### src/rtl/wb_arbiter2.sv
// Two-master Wishbone classic arbiter with round-robin tie breaking and a
// per-transfer ack timeout. Arbitration is registered; the granted master's
// request is then passed straight through to the shared slave.
//
// Ports:
//   clk, rst               rising-edge clock, synchronous active-high reset
//   m0_* / m1_*            master request inputs (adr, dat, we, sel, stb, cyc)
//                          and response outputs (dat, ack, err)
//   s_*                    shared slave request outputs and response inputs
//   grant_o                one-hot owner: bit0 = m0, bit1 = m1, 00 = idle
module wb_arbiter2 #(
    parameter int TIMEOUT = 255
) (
    input  logic        clk,
    input  logic        rst,

    input  logic [31:0] m0_adr_i,
    input  logic [31:0] m0_dat_i,
    input  logic        m0_we_i,
    input  logic [3:0]  m0_sel_i,
    input  logic        m0_stb_i,
    input  logic        m0_cyc_i,
    output logic [31:0] m0_dat_o,
    output logic        m0_ack_o,
    output logic        m0_err_o,

    input  logic [31:0] m1_adr_i,
    input  logic [31:0] m1_dat_i,
    input  logic        m1_we_i,
    input  logic [3:0]  m1_sel_i,
    input  logic        m1_stb_i,
    input  logic        m1_cyc_i,
    output logic [31:0] m1_dat_o,
    output logic        m1_ack_o,
    output logic        m1_err_o,

    output logic [31:0] s_adr_o,
    output logic [31:0] s_dat_o,
    output logic        s_we_o,
    output logic [3:0]  s_sel_o,
    output logic        s_stb_o,
    output logic        s_cyc_o,
    input  logic [31:0] s_dat_i,
    input  logic        s_ack_i,

    output logic [1:0]  grant_o
);

    typedef enum logic [1:0] {
        IDLE  = 2'd0,
        BUSY0 = 2'd1,
        BUSY1 = 2'd2
    } state_t;

    // Counter value on which an unacked strobe is aborted.
    localparam logic [7:0] TO_LAST = 8'(TIMEOUT - 1);

    state_t      state;
    logic        last;
    logic [7:0]  cnt;
    logic [1:0]  grant_q;

    logic        sel0;
    logic        sel1;
    logic        busy;

    logic [31:0] req_adr;
    logic [31:0] req_dat;
    logic        req_we;
    logic [3:0]  req_sel;
    logic        req_stb;
    logic        req_cyc;

    logic        timeout_hit;
    logic        abort;
    logic        ack_gate;
    logic        err_gate;

    assign sel0 = (state == BUSY0);
    assign sel1 = (state == BUSY1);
    assign busy = sel0 | sel1;

    // Request of the current owner; all zero while idle.
    always_comb begin
        req_adr = '0;
        req_dat = '0;
        req_we  = 1'b0;
        req_sel = '0;
        req_stb = 1'b0;
        req_cyc = 1'b0;
        unique case (1'b1)
            sel0: begin
                req_adr = m0_adr_i;
                req_dat = m0_dat_i;
                req_we  = m0_we_i;
                req_sel = m0_sel_i;
                req_stb = m0_stb_i;
                req_cyc = m0_cyc_i;
            end
            sel1: begin
                req_adr = m1_adr_i;
                req_dat = m1_dat_i;
                req_we  = m1_we_i;
                req_sel = m1_sel_i;
                req_stb = m1_stb_i;
                req_cyc = m1_cyc_i;
            end
            default: ;
        endcase
    end

    // A same-cycle ack always beats the timeout.
    assign timeout_hit = busy & req_stb & ~s_ack_i & (cnt == TO_LAST);

    // Reset kills the bus cycle and every response in the same cycle.
    assign abort    = timeout_hit | rst;
    assign ack_gate = s_ack_i & ~rst;
    assign err_gate = timeout_hit & ~rst;

    assign s_adr_o = req_adr;
    assign s_dat_o = req_dat;
    assign s_we_o  = req_we;
    assign s_sel_o = req_sel;
    assign s_stb_o = req_stb & ~abort;
    assign s_cyc_o = req_cyc & ~abort;

    assign m0_dat_o = s_dat_i;
    assign m1_dat_o = s_dat_i;

    assign m0_ack_o = sel0 & ack_gate;
    assign m1_ack_o = sel1 & ack_gate;
    assign m0_err_o = sel0 & err_gate;
    assign m1_err_o = sel1 & err_gate;

    assign grant_o = grant_q;

    always_ff @(posedge clk) begin
        if (rst) begin
            state   <= IDLE;
            last    <= 1'b1;
            cnt     <= '0;
            grant_q <= 2'b00;
        end else begin
            unique case (state)
                IDLE: begin
                    cnt <= '0;
                    // m0 wins when alone, or on a tie after m1 was served.
                    if (m0_cyc_i && (!m1_cyc_i || last)) begin
                        state   <= BUSY0;
                        last    <= 1'b0;
                        grant_q <= 2'b01;
                    end else if (m1_cyc_i) begin
                        state   <= BUSY1;
                        last    <= 1'b1;
                        grant_q <= 2'b10;
                    end
                end
                BUSY0, BUSY1: begin
                    if (timeout_hit || !req_cyc) begin
                        state   <= IDLE;
                        grant_q <= 2'b00;
                        cnt     <= '0;
                    end else if (req_stb && !s_ack_i) begin
                        cnt <= cnt + 8'd1;
                    end else begin
                        cnt <= '0;
                    end
                end
                default: begin
                    state   <= IDLE;
                    grant_q <= 2'b00;
                    cnt     <= '0;
                end
            endcase
        end
    end

endmodule

### config.mk
export PLATFORM = ihp-sg13g2
export DESIGN_NAME = wb_arbiter2
export DESIGN_NICKNAME = d
export VERILOG_FILES = /design/src/rtl/wb_arbiter2.sv
export SDC_FILE = /design/constraint.sdc
export NUM_CORES = 1
export LEC_CHECK = 0
export BUFFER_PORTS_ARGS = -buffer_cell sg13g2_buf_2
export CORE_ASPECT_RATIO = 0.75
export CORE_MARGIN = 24
export CORE_UTILIZATION = 31
export DETAILED_ROUTE_END_ITERATION = 6
export HOLD_SLACK_MARGIN = 0.12
export PLACE_DENSITY = 0.95
export SETUP_SLACK_MARGIN = 0.15
export SKIP_CTS_REPAIR_TIMING = 1
export SYNTH_ARGS = -nofsm -noshare
export SYNTH_HDL_FRONTEND = slang
export SYNTH_SLANG_ARGS = --single-unit
### constraint.sdc
create_clock -name clk -period 1.04 [get_ports clk]
set_input_delay 0.104 -clock clk [delete_from_list [all_inputs] [get_ports clk]]
set_output_delay 0.104 -clock clk [all_outputs]
set_load 0.01 [all_outputs]
# Word level (Yosys, flattened, before mapping)
# Cells that the tools add are included.
[op_classes]
add_sub_neg = 1
eq_ne = 5
muxes = 12
bitwise = 18
n_reduce_logical = 13
[ops]
columns = ["op", "count"]
rows = [
  ["case mux 32 bit (2 select lines)", 2],
  ["bitwise AND 1 bit", 11],
  ["adder 8 x 1 -> 8 bit, second input constant", 1],
  ["== test 8 bit, second input constant", 1],
  ["case mux 4 bit (2 select lines)", 1],
  ["two-way mux 2 bit", 3],
  ["case mux 1 bit (2 select lines)", 3],
  ["inverter 1 bit", 5],
  ["case mux 2 bit (2 select lines)", 1],
  ["AND reduction 2 bit", 2],
  ["OR reduction 4 bit", 1],
  ["zero test 1 bit", 3],
  ["!= test 3 bit, second input constant", 1],
  ["== test 2 x 1 -> 1 bit, second input constant", 1],
  ["== test 2 bit, second input constant", 1],
  ["logical AND 1 bit", 2],
  ["zero test 2 bit", 1],
  ["logical OR 1 bit", 2],
  ["two-way mux 1 bit", 2],
  ["!= test 2 bit, second input constant", 1],
  ["OR 1 bit", 2],
  ["nonzero test 2 bit", 1],
  ["OR reduction 2 bit", 1],
]
[word_totals]
register_bits = 11
in_bits = 177
output_inout_bits = 141

# Depth between registers and ports, before layout
# Gate-level depths: netlist (run 1).
[logic_depth]
word_depth = 8
mapped_depth = 7

# Worst setup path after synthesis (run 1)
# Ideal clock, no wire load.
[synth_path]
path_type = "flip-flop to flip-flop"
start = "register state[0]"
end = "register cnt[3]"
setup_ns = 0.121
arrival_time_ns = 0.806
required_time_ns = 0.919
slack_ns = 0.113
stages_incl_launch_ff = 7
n_path_buf = 2
period_less_slack_ns = 0.927
cell_sequence = "dfrbpq_1 > buf_8 > nand3b_1 > a21oi_2 > nand4_1 > buf_4 > nor2_1"
[synth_via]
elab_chain_cells = 7
word_cells_on_any_way = 15
[synth_lines]
columns = ["item", "line", "rtl"]
rows = [
  ["start, declared", "58", "state_t state;"],
  ["start signal, assigned", "139", "state <= IDLE;"],
  ["start signal, assigned", "149", "state <= BUSY0;"],
  ["start signal, assigned", "153", "state <= BUSY1;"],
  ["== test 2 bit / == test 2 x 1 -> 1 bit (equally long branches)", "80, 144, 79", ""],
  ["case mux 1 bit (2 select lines) / OR 1 bit (equally long branches)", "91, 81", ""],
  ["bitwise AND 1 bit (3 in series)", "113", "assign timeout_hit = busy & req_stb & ~s_ack_i & (cnt == TO_LAST);"],
  ["logical OR 1 bit", "159", "if (timeout_hit || !req_cyc) begin"],
  ["OR reduction 4 bit (no source line) (*)", "-", ""],
  ["end signal, assigned", "164", "cnt <= cnt + 8'd1;"],
  ["end, declared", "60", "logic [7:0] cnt;"],
]
# Mark *: on every way between the ends. The rest lies on a longest branch, timed or not.
# A chain may end at the register's enable or synchronous reset.

# Worst setup path after layout (run 1)
[layout_path]
start = "register cnt[1]"
end = "output port s_cyc_o"
[layout_via]
elab_chain_cells = 5
[layout_lines]
columns = ["item", "line", "rtl"]
rows = [
  ["== test 8 bit", "113", ""],
  ["bitwise AND 1 bit", "113", ""],
  ["OR 1 bit", "116", "assign abort = timeout_hit | rst;"],
  ["inverter 1 bit", "125", "assign s_cyc_o = req_cyc & ~abort;"],
  ["bitwise AND 1 bit", "125", ""],
  ["end, declared", "42", "output logic s_cyc_o,"],
]
# Every way passes these cells.

==> results of run 1 <==
[cell families after synthesis]
| kind of cell | count (synthesis) |
|---|---|
| xor+xnor | 7 |
| flops | 11 |
| other cells | 1 |
| compound gates | 77 |
| buf+inv | 157 |
| simple gates | 42 |
[how the worst max path moves through the flow]
stage | start | endpoint | cells after the start
after floorplan | cnt[2]$_SDFF_PP0_ | state[1]$_SDFFE_PP0P_ | 4
after global placement | state[1]$_SDFFE_PP0P_ | s_adr_o[14] | 7
after detailed placement | cnt[6]$_SDFF_PP0_ | m1_err_o | 5
after CTS | cnt[6]$_SDFF_PP0_ | m1_err_o | 5
after global routing | cnt[1]$_SDFF_PP0_ | s_cyc_o | 6
final | cnt[1]$_SDFF_PP0_ | s_cyc_o | 6
[registers in the layout (all words and copies together) (netlist names)]
name	cells
cnt	8
state	2
last	1
[stage by stage]
step	TNS, ns	hold WS, ns
final	-11.68	0.112
after global routing	-16.13	0.119
after CTS	-9.64	0.0928
after detailed placement	-0.553	0.208
after global placement	-0.194	0.208
after floorplan	0	0.160
[worst reg2reg max path, stage by stage (launching register included)]
cell      delay, ns
dfrbpq_1       0.20
nand4_1        0.18
or4_1          0.27
buf_2          0.09
o21ai_1        0.15
buf_1          0.11
a221oi_1       0.08
[report_power, final]
part | internal [mW] | switching, mW
logic | 0.685 | 0.489
clock network | 0.109 | 0.107
registers | 0.581 | 0.00689
[synth_stat cells (all sizes together)]
cell type / n / area share [%]
nand3: 2 / 0.62
nand3b: 4 / 1.7
nor2: 16 / 4.0
nand2b: 3 / 0.93
nand4: 3 / 1.1
dfrbpq: 11 / 18
a22oi: 69 / 26
xnor2: 5 / 2.5
tiehi: 1 / 0.25
or4: 1 / 0.50
a221oi: 2 / 0.99
nor2b: 2 / 0.62
and2: 2 / 0.62
xor2: 2 / 0.99
inv: 74 / 14
o21ai: 3 / 0.93
or3: 1 / 0.50
a21oi: 2 / 0.80
buf: 83 / 23
a21o: 1 / 0.43
nor3: 4 / 1.2
nand2: 4 / 0.99
[metal layers]
layer   GRT usage (%)  up-vias
Metal5          0.116        -
Metal4           1.07        4
Metal3           15.6      240
Metal2           24.0     1538
Metal1              -     1348
[cell type report]
class                           instances  share of cell area [%]
Clock buffer                            3                   0.721
Clock inverter                          1                  0.0901
Inverter                               74                    6.70
Multi-Input combinational cell        126                    23.2
Sequential cell                        11                    9.01
Tie cell                               11                    1.32
Timing Repair Buffer                  290                    59.0
==> flow_summary.ini, run 1 <==
[power]
p_leak_nw = 266
power.density_nw_per_um2 = 328
peakVddDrop_mv = 7.69
power_mw = 1.98

[finish]
final_cell_mix = buf_2, inv_1, a22oi_1
area_delta_synth_final_pct = 106
stdcell_area_um2 = 6040
final_net_count = 694
multiInputGateArea_um2 = 1400
drive_gt1_share_pct = 56.8
n_fill_cell = 384
utilization_pct = 67.7
layout_commonest_cell = buf_2
regArea_um2 = 544
layout.cells.non_filler = 516
n_antenna_cell = 0

[status]
outcome = finished, violations left
violations = setup timing

[setup_path]
cp_slowest_cell = or4_1
reg2regPathDepth = 6
startpoint_type = flip-flop
regToRegSetupSlack_ns = -0.17
crit_path_cell_trace = nand4_1, or4_1, buf_2, o21ai_1, nor2_1, buf_2
crit_type = reg2out
end_kind = output pin
timing.rr.end = state[1]$_SDFFE_PP0P_
crit_path_max_incr_delay_ns = 0.27
r2r_start = cnt[1]$_SDFF_PP0_
worst_path_most_repeated_cell = buf_2
critical-path-top-delay-family = simple AND/OR/NAND/NOR gates
critPathMaxFanout = 3
worst-path-buf-inv = 2
crit_arrival_ns = 1.24
cp.required_ns = 0.94

[floorplanning]
core_area_um2 = 8920
die_y_um = 132
placementRows = 21
taps = 0
die_x_um = 160
top_level_ports = 318
dieArea_um2 = 21200
start_util_pct = 32.9

[cts]
clk_latency_ns = 0.18
cts_sinks = 11
numCtsBuffers = 3
htreeDepth = 1
clk_pin_slew_worst_paths_ns = 0.05
tritoncts = done
clockBufferDepth = 2
cts_root_buf = buf_4

[hold_path]
hp-start = m0_cyc_i
min_path_type = in2reg
hold_depth = 3
hold_path_end = state[0]$_SDFFE_PP0P_

[global_routing]
grt_start_max_net_pins = 9
grt_pass1_wl_um = 22300
antenna_found_initial = 0
grt.total_usage_pct = 9.90
grt-ovfl-total = 0
grt_pass1_vias = 2558

[sta]
hold_viol_final = 0
slew_violations = 0
drv_fanout = 0
finalCritPeriodShare_pct = 130
finalClockSkew_ns = 0.00366
clock.fmax_ghz = 0.741
slew_headroom_pct = 91.2
layout_setup_ws_ns = -0.309
setup-violations-final = 83
min_period_ns = 1.35
tightest_slew_ns = 0.221
rsz0062_at_grt = true

[route]
wire_per_inst_um = 37.7
ant_nets = 0
highest_layer = Metal5
drtIter0Drc = 273
drc_errors = 0
route.vias.total = 3130
wl_metal3_um = 8070
routedLengthmetal2_um = 9680
dr_wl_metal4_um = 1650
viasPerCell = 6.07
drt_first_pass_iters = 4
finalWirelength_um = 19500

[placement]
port_buffers = 221
dp_cells = 481
pre_cts_ws_ns = -0.0624
place_hpwl_um = 15500
dpl-instance-area_um2 = 4700
gp_congestion = 0.709

[logic_synthesis]
synth_xor_xnor_area_share_pct = 3.47
synth.distinct_cells = 26
synth_comb_area_leader = buffers and inverters
ys_seq_area_share_pct = 18.4
postSynthCellCount = 295
syn_avg_cell_area_um2 = 9.95
synth_area_um2 = 2930
ys_seq_elements = 11
synthMuxAreaShare_pct = 0
synth_compound_area_share_pct = 28.7
yosysWarnings = 1
synthSimpleGateAreaFrac_pct = 12.8

[flow_run]
maxCapViolCount = 0
No activity file was read; power rests on OpenSTA's default activity.
==> run 2: changes to the inputs <==
Settings changed: PLACE_DENSITY 0.95 to 0.84, RECOVER_POWER set to 50.
==> flow_summary.ini, run 2 (synthesis gave the netlist of run 1 again) <==
[cts]
clockBufferDepth = 2
tritoncts = done
numCtsBuffers = 3
htreeDepth = 1
cts_sinks = 11
clk_latency_ns = 0.17
clk_pin_slew_worst_paths_ns = 0.04
cts_root_buf = buf_4

[setup_path]
cp_slowest_cell = or4_1
crit_type = reg2out
crit_arrival_ns = 1.12
crit_path_cell_trace = nand4_1, or4_1, buf_1, buf_1, nor2_2, nor3_1, buf_2
regToRegSetupSlack_ns = -0.07
critPathMaxFanout = 3
end_kind = output pin
cp.required_ns = 0.94
crit_path_max_incr_delay_ns = 0.24
startpoint_type = flip-flop
worst_path_most_repeated_cell = buf_1

[finish]
drive_gt1_share_pct = 56.6
largest_reg_flops = 8
final_cell_mix = buf_2, inv_1, a22oi_1
area_delta_synth_final_pct = 99.5
utilization_pct = 65.6
final_net_count = 683
reg.largest.list = cnt x8, state x2, last x1
largest-register = cnt
regArea_um2 = 546
n_antenna_cell = 0
multiInputGateArea_um2 = 1390
n_fill_cell = 445
layout_commonest_cell = buf_2

[route]
viasPerCell = 5.35
route.vias.total = 2702
drt_first_pass_iters = 4
dr_wl_metal4_um = 585
drtIter0Drc = 174
drc_errors = 0
finalWirelength_um = 15800
wire_per_inst_um = 31.2
wl_metal3_um = 7320
routedLengthmetal2_um = 7880
ant_nets = 0

[sta]
finalCritPeriodShare_pct = 117
setup-violations-final = 64
hold_viol_final = 0
worst_hold_slack_ns = 0.120
tightest_slew_ns = 0.190
clock.fmax_ghz = 0.819
slew_headroom_pct = 92.4
slew_violations = 0
finalClockSkew_ns = 0.000545
layout_setup_ws_ns = -0.181
rsz0062_at_grt = true
drv_fanout = 0
min_period_ns = 1.22

[power]
p_leak_nw = 262
peakVddDrop_mv = 5.28
power.density_nw_per_um2 = 322

[global_routing]
antenna_found_initial = 0
use_metal3_pct = 15.0
busiest_layer = Metal2
grt_start_max_net_pins = 9
grt_pass1_wl_um = 19700
grtUsagemetal2_pct = 19.2
grt_pass1_vias = 2537
grtUsagemetal4_pct = 0.128
grt-ovfl-total = 0
grt.total_usage_pct = 8.46

[floorplanning]
start_util_pct = 32.9
dieArea_um2 = 21200
core_area_um2 = 8920
placementRows = 21
die_x_um = 160
die_y_um = 132
top_level_ports = 318
taps = 0

[flow_run]
maxCapViolCount = 0

[hold_path]
min_path_type = in2reg

[status]
outcome = finished, violations left
violations = setup timing

[placement]
place_hpwl_um = 13200
port_buffers = 221
gp_congestion = 0.677
## run 2: cell count changes in the layout (fill, tap and decap cells not counted), sizes merged
cell	delta
buf	-10
dlygate4sd3	-1
## run 2: cell type report
cell class,instances,share of cell area [%]
multi-input cells,126,23.8
tie cells,11,1.36
flip-flops and latches,11,9.33
repair buffers,279,57.8
clock buffers,3,0.744
clock inverters,1,0.0930
inverters,74,6.88
## run 2: per-layer routing
layer	share of wire, %	vias to the layer above
Metal5	0	-
Metal2	50	1267
Metal4	3.7	0
Metal3	46	112
Metal1	-	1323
## run 2: power by group
group | internal [mW] | switching (mW) | total [mW]
sequential | 0.582 | 0.00629 | 0.588
combinational | 0.649 | 0.440 | 1.09
clock | 0.109 | 0.0964 | 0.206
total | 1.34 | 0.543 | 1.88
## run 2: worst paths after layout
kind | startpoint | end | cells past startpoint
setup / recovery | cnt[6]$_SDFF_PP0_ | s_stb_o | 7
hold / removal | m1_cyc_i | state[0]$_SDFFE_PP0P_ | 2
setup reg to reg | cnt[6]$_SDFF_PP0_ | state[0]$_SDFFE_PP0P_ | 7
hold reg to reg | cnt[0]$_SDFF_PP0_ | cnt[0]$_SDFF_PP0_ | 1
## run 2: metrics by stage
stage | setup slack (ns) | area, um^2 | instances | TNS, ns | total power [mW]
after floorplan | 0.137 | 3020 | 305 | 0 | 0.986
after global placement | -0.00613 | 4640 | 479 | -0.00760 | 1.32
after detailed placement | -0.0216 | 4640 | 479 | -0.0450 | 1.34
after CTS | -0.220 | 4690 | 483 | -10.72 | 1.54
after global routing | -0.266 | 5850 | 505 | -9.39 | 1.97
final | -0.181 | 5850 | 505 | -3.79 | 1.88
## run 2: worst max-delay path: cells and delay by family, from the launching register on
family	cells	cell delay, ns
buf+inv	3	0.26
flops	1	0.20
simple gates	4	0.49
==> run 3: changes to the inputs <==
Settings changed: SETUP_SLACK_MARGIN 0.15 to 0.4.
==> flow_summary.ini, run 3 (synthesis gave the netlist of run 1 again) <==
[setup_path]
crit_path_max_incr_delay_ns = 0.26
critPathMaxFanout = 4
crit_type = reg2out
cp.required_ns = 0.94
end_kind = output pin
cp.depth = 5
cp_slowest_cell = or4_1
timing.rr.end = state[1]$_SDFFE_PP0P_
r2r_start = cnt[2]$_SDFF_PP0_
crit_start = cnt[2]$_SDFF_PP0_
regToRegSetupSlack_ns = -0.13
startpoint_type = flip-flop
endpoint = m1_err_o
crit_path_cell_trace = nand4_1, or4_1, nand2b_2, nor3_2, buf_2
crit_arrival_ns = 1.13
reg2regPathDepth = 5
critical-path-top-delay-family = simple AND/OR/NAND/NOR gates
worst-path-buf-inv = 1

[placement]
gp_congestion = 0.660
place_hpwl_um = 13800
dp_cells = 475
dpl-instance-area_um2 = 4700
port_buffers = 221

[global_routing]
grt_pass1_wl_um = 20200
grt_pass1_vias = 2467
antenna_found_initial = 0
grt-ovfl-total = 0
grt.total_usage_pct = 8.79
grt_start_max_net_pins = 9

[finish]
n_fill_cell = 429
multiInputGateArea_um2 = 1400
layout_commonest_cell = buf_2
regArea_um2 = 548
largest-register = cnt
stdcell_area_um2 = 5940
reg.largest.list = cnt x8, state x2, last x1
final_net_count = 683
area_delta_synth_final_pct = 102
largest_reg_flops = 8
final_cell_mix = buf_2, inv_1, a22oi_1
drive_gt1_share_pct = 58.0
layout.cells.non_filler = 505
n_antenna_cell = 0

[cts]
cts_root_buf = buf_4
clk_latency_ns = 0.17
cts_sinks = 11
clk_pin_slew_worst_paths_ns = 0.04
numCtsBuffers = 3
clockBufferDepth = 2
tritoncts = done
htreeDepth = 1

[route]
route.vias.total = 2764
finalWirelength_um = 16600
wire_per_inst_um = 32.9
dr_wl_metal4_um = 658
drt_first_pass_iters = 4
routedLengthmetal2_um = 8530
drtIter0Drc = 225
ant_nets = 0
wl_metal3_um = 7290
viasPerCell = 5.47
drc_errors = 0

[sta]
drv_fanout = 0
worst_hold_slack_ns = 0.119
clock.fmax_ghz = 0.812
slew_headroom_pct = 93.1
finalCritPeriodShare_pct = 118
min_period_ns = 1.23
slew_violations = 0
rsz0062_at_grt = true
setup-violations-final = 80
layout_setup_ws_ns = -0.192
hold_viol_final = 0
finalClockSkew_ns = 0.00106
tightest_slew_ns = 0.172

[status]
outcome = finished, violations left
violations = setup timing

[floorplanning]
die_y_um = 132
taps = 0
core_area_um2 = 8920
start_util_pct = 32.9
die_x_um = 160
placementRows = 21
dieArea_um2 = 21200
top_level_ports = 318

[power]
power_mw = 1.91
power.density_nw_per_um2 = 321
p_leak_nw = 262
peakVddDrop_mv = 8.03

[hold_path]
min_path_type = in2reg

[flow_run]
maxCapViolCount = 0
run 3: cell types whose count changed in the layout (fill, tap and decap cells not counted), sizes merged:
cell,before,now
buf,281,282
dlygate4sd3,1,0
run 3: worst min-delay path by stage:
stage	start	to	slack, ns	cells after the start
3_3_place_gp	s_dat_i[16]	m0_dat_o[16]	0.21	0
2_1_floorplan	rst	state[1]$_SDFFE_PP0P_	0.16	1
5_1_grt	m0_cyc_i	state[0]$_SDFFE_PP0P_	0.12	3
3_5_place_dp	s_dat_i[16]	m0_dat_o[16]	0.21	0
4_1_cts	m1_cyc_i	state[0]$_SDFFE_PP0P_	0.10	2
6_report	m0_cyc_i	state[0]$_SDFFE_PP0P_	0.12	3
run 3: cell type report:
class                   count  area share (%)
repair buffers            279            58.2
clock inverters             1          0.0917
tie cells                  11            1.34
multi-input cells         126            23.7
inverters                  74            6.78
clock buffers               3           0.733
flip-flops and latches     11            9.23
run 3: power breakdown:
| group | switching, mW | internal (mW) | total, mW |
|---|---|---|---|
| Sequential | 0.00695 | 0.583 | 0.589 |
| Combinational | 0.449 | 0.674 | 1.12 |
| Clock | 0.0879 | 0.109 | 0.197 |
| Total | 0.543 | 1.36 | 1.91 |
run 3: metal layers:
| layer | part of all wire (%) | track usage, % | vias to the layer above |
|---|---|---|---|
| Metal1 | - | - | 1322 |
| Metal5 | 0.79 | 0.215 | - |
| Metal4 | 4.0 | 0.149 | 6 |
| Metal2 | 51 | 20.8 | 1340 |
| Metal3 | 44 | 14.7 | 96 |
run 3: worst reg2reg max path, stage delays in order (launching register included):
cell and delay [ns]:
dfrbpq_2 0.20, nand4_1 0.15, or4_1 0.26, nand2b_2 0.16, buf_1 0.09, a221oi_1 0.16
run 3: metrics by stage:
stage | setup TNS (ns) | worst slack [ns] | util (%)
detailed placement | -0.134 | -0.0591 | 52.7
CTS | -12.09 | -0.255 | 53.2
floorplan | 0 | 0.137 | -
global route | -11.68 | -0.290 | 66.6
finish | -6.53 | -0.192 | 66.6
global placement | 0 | 0.0278 | 52.7
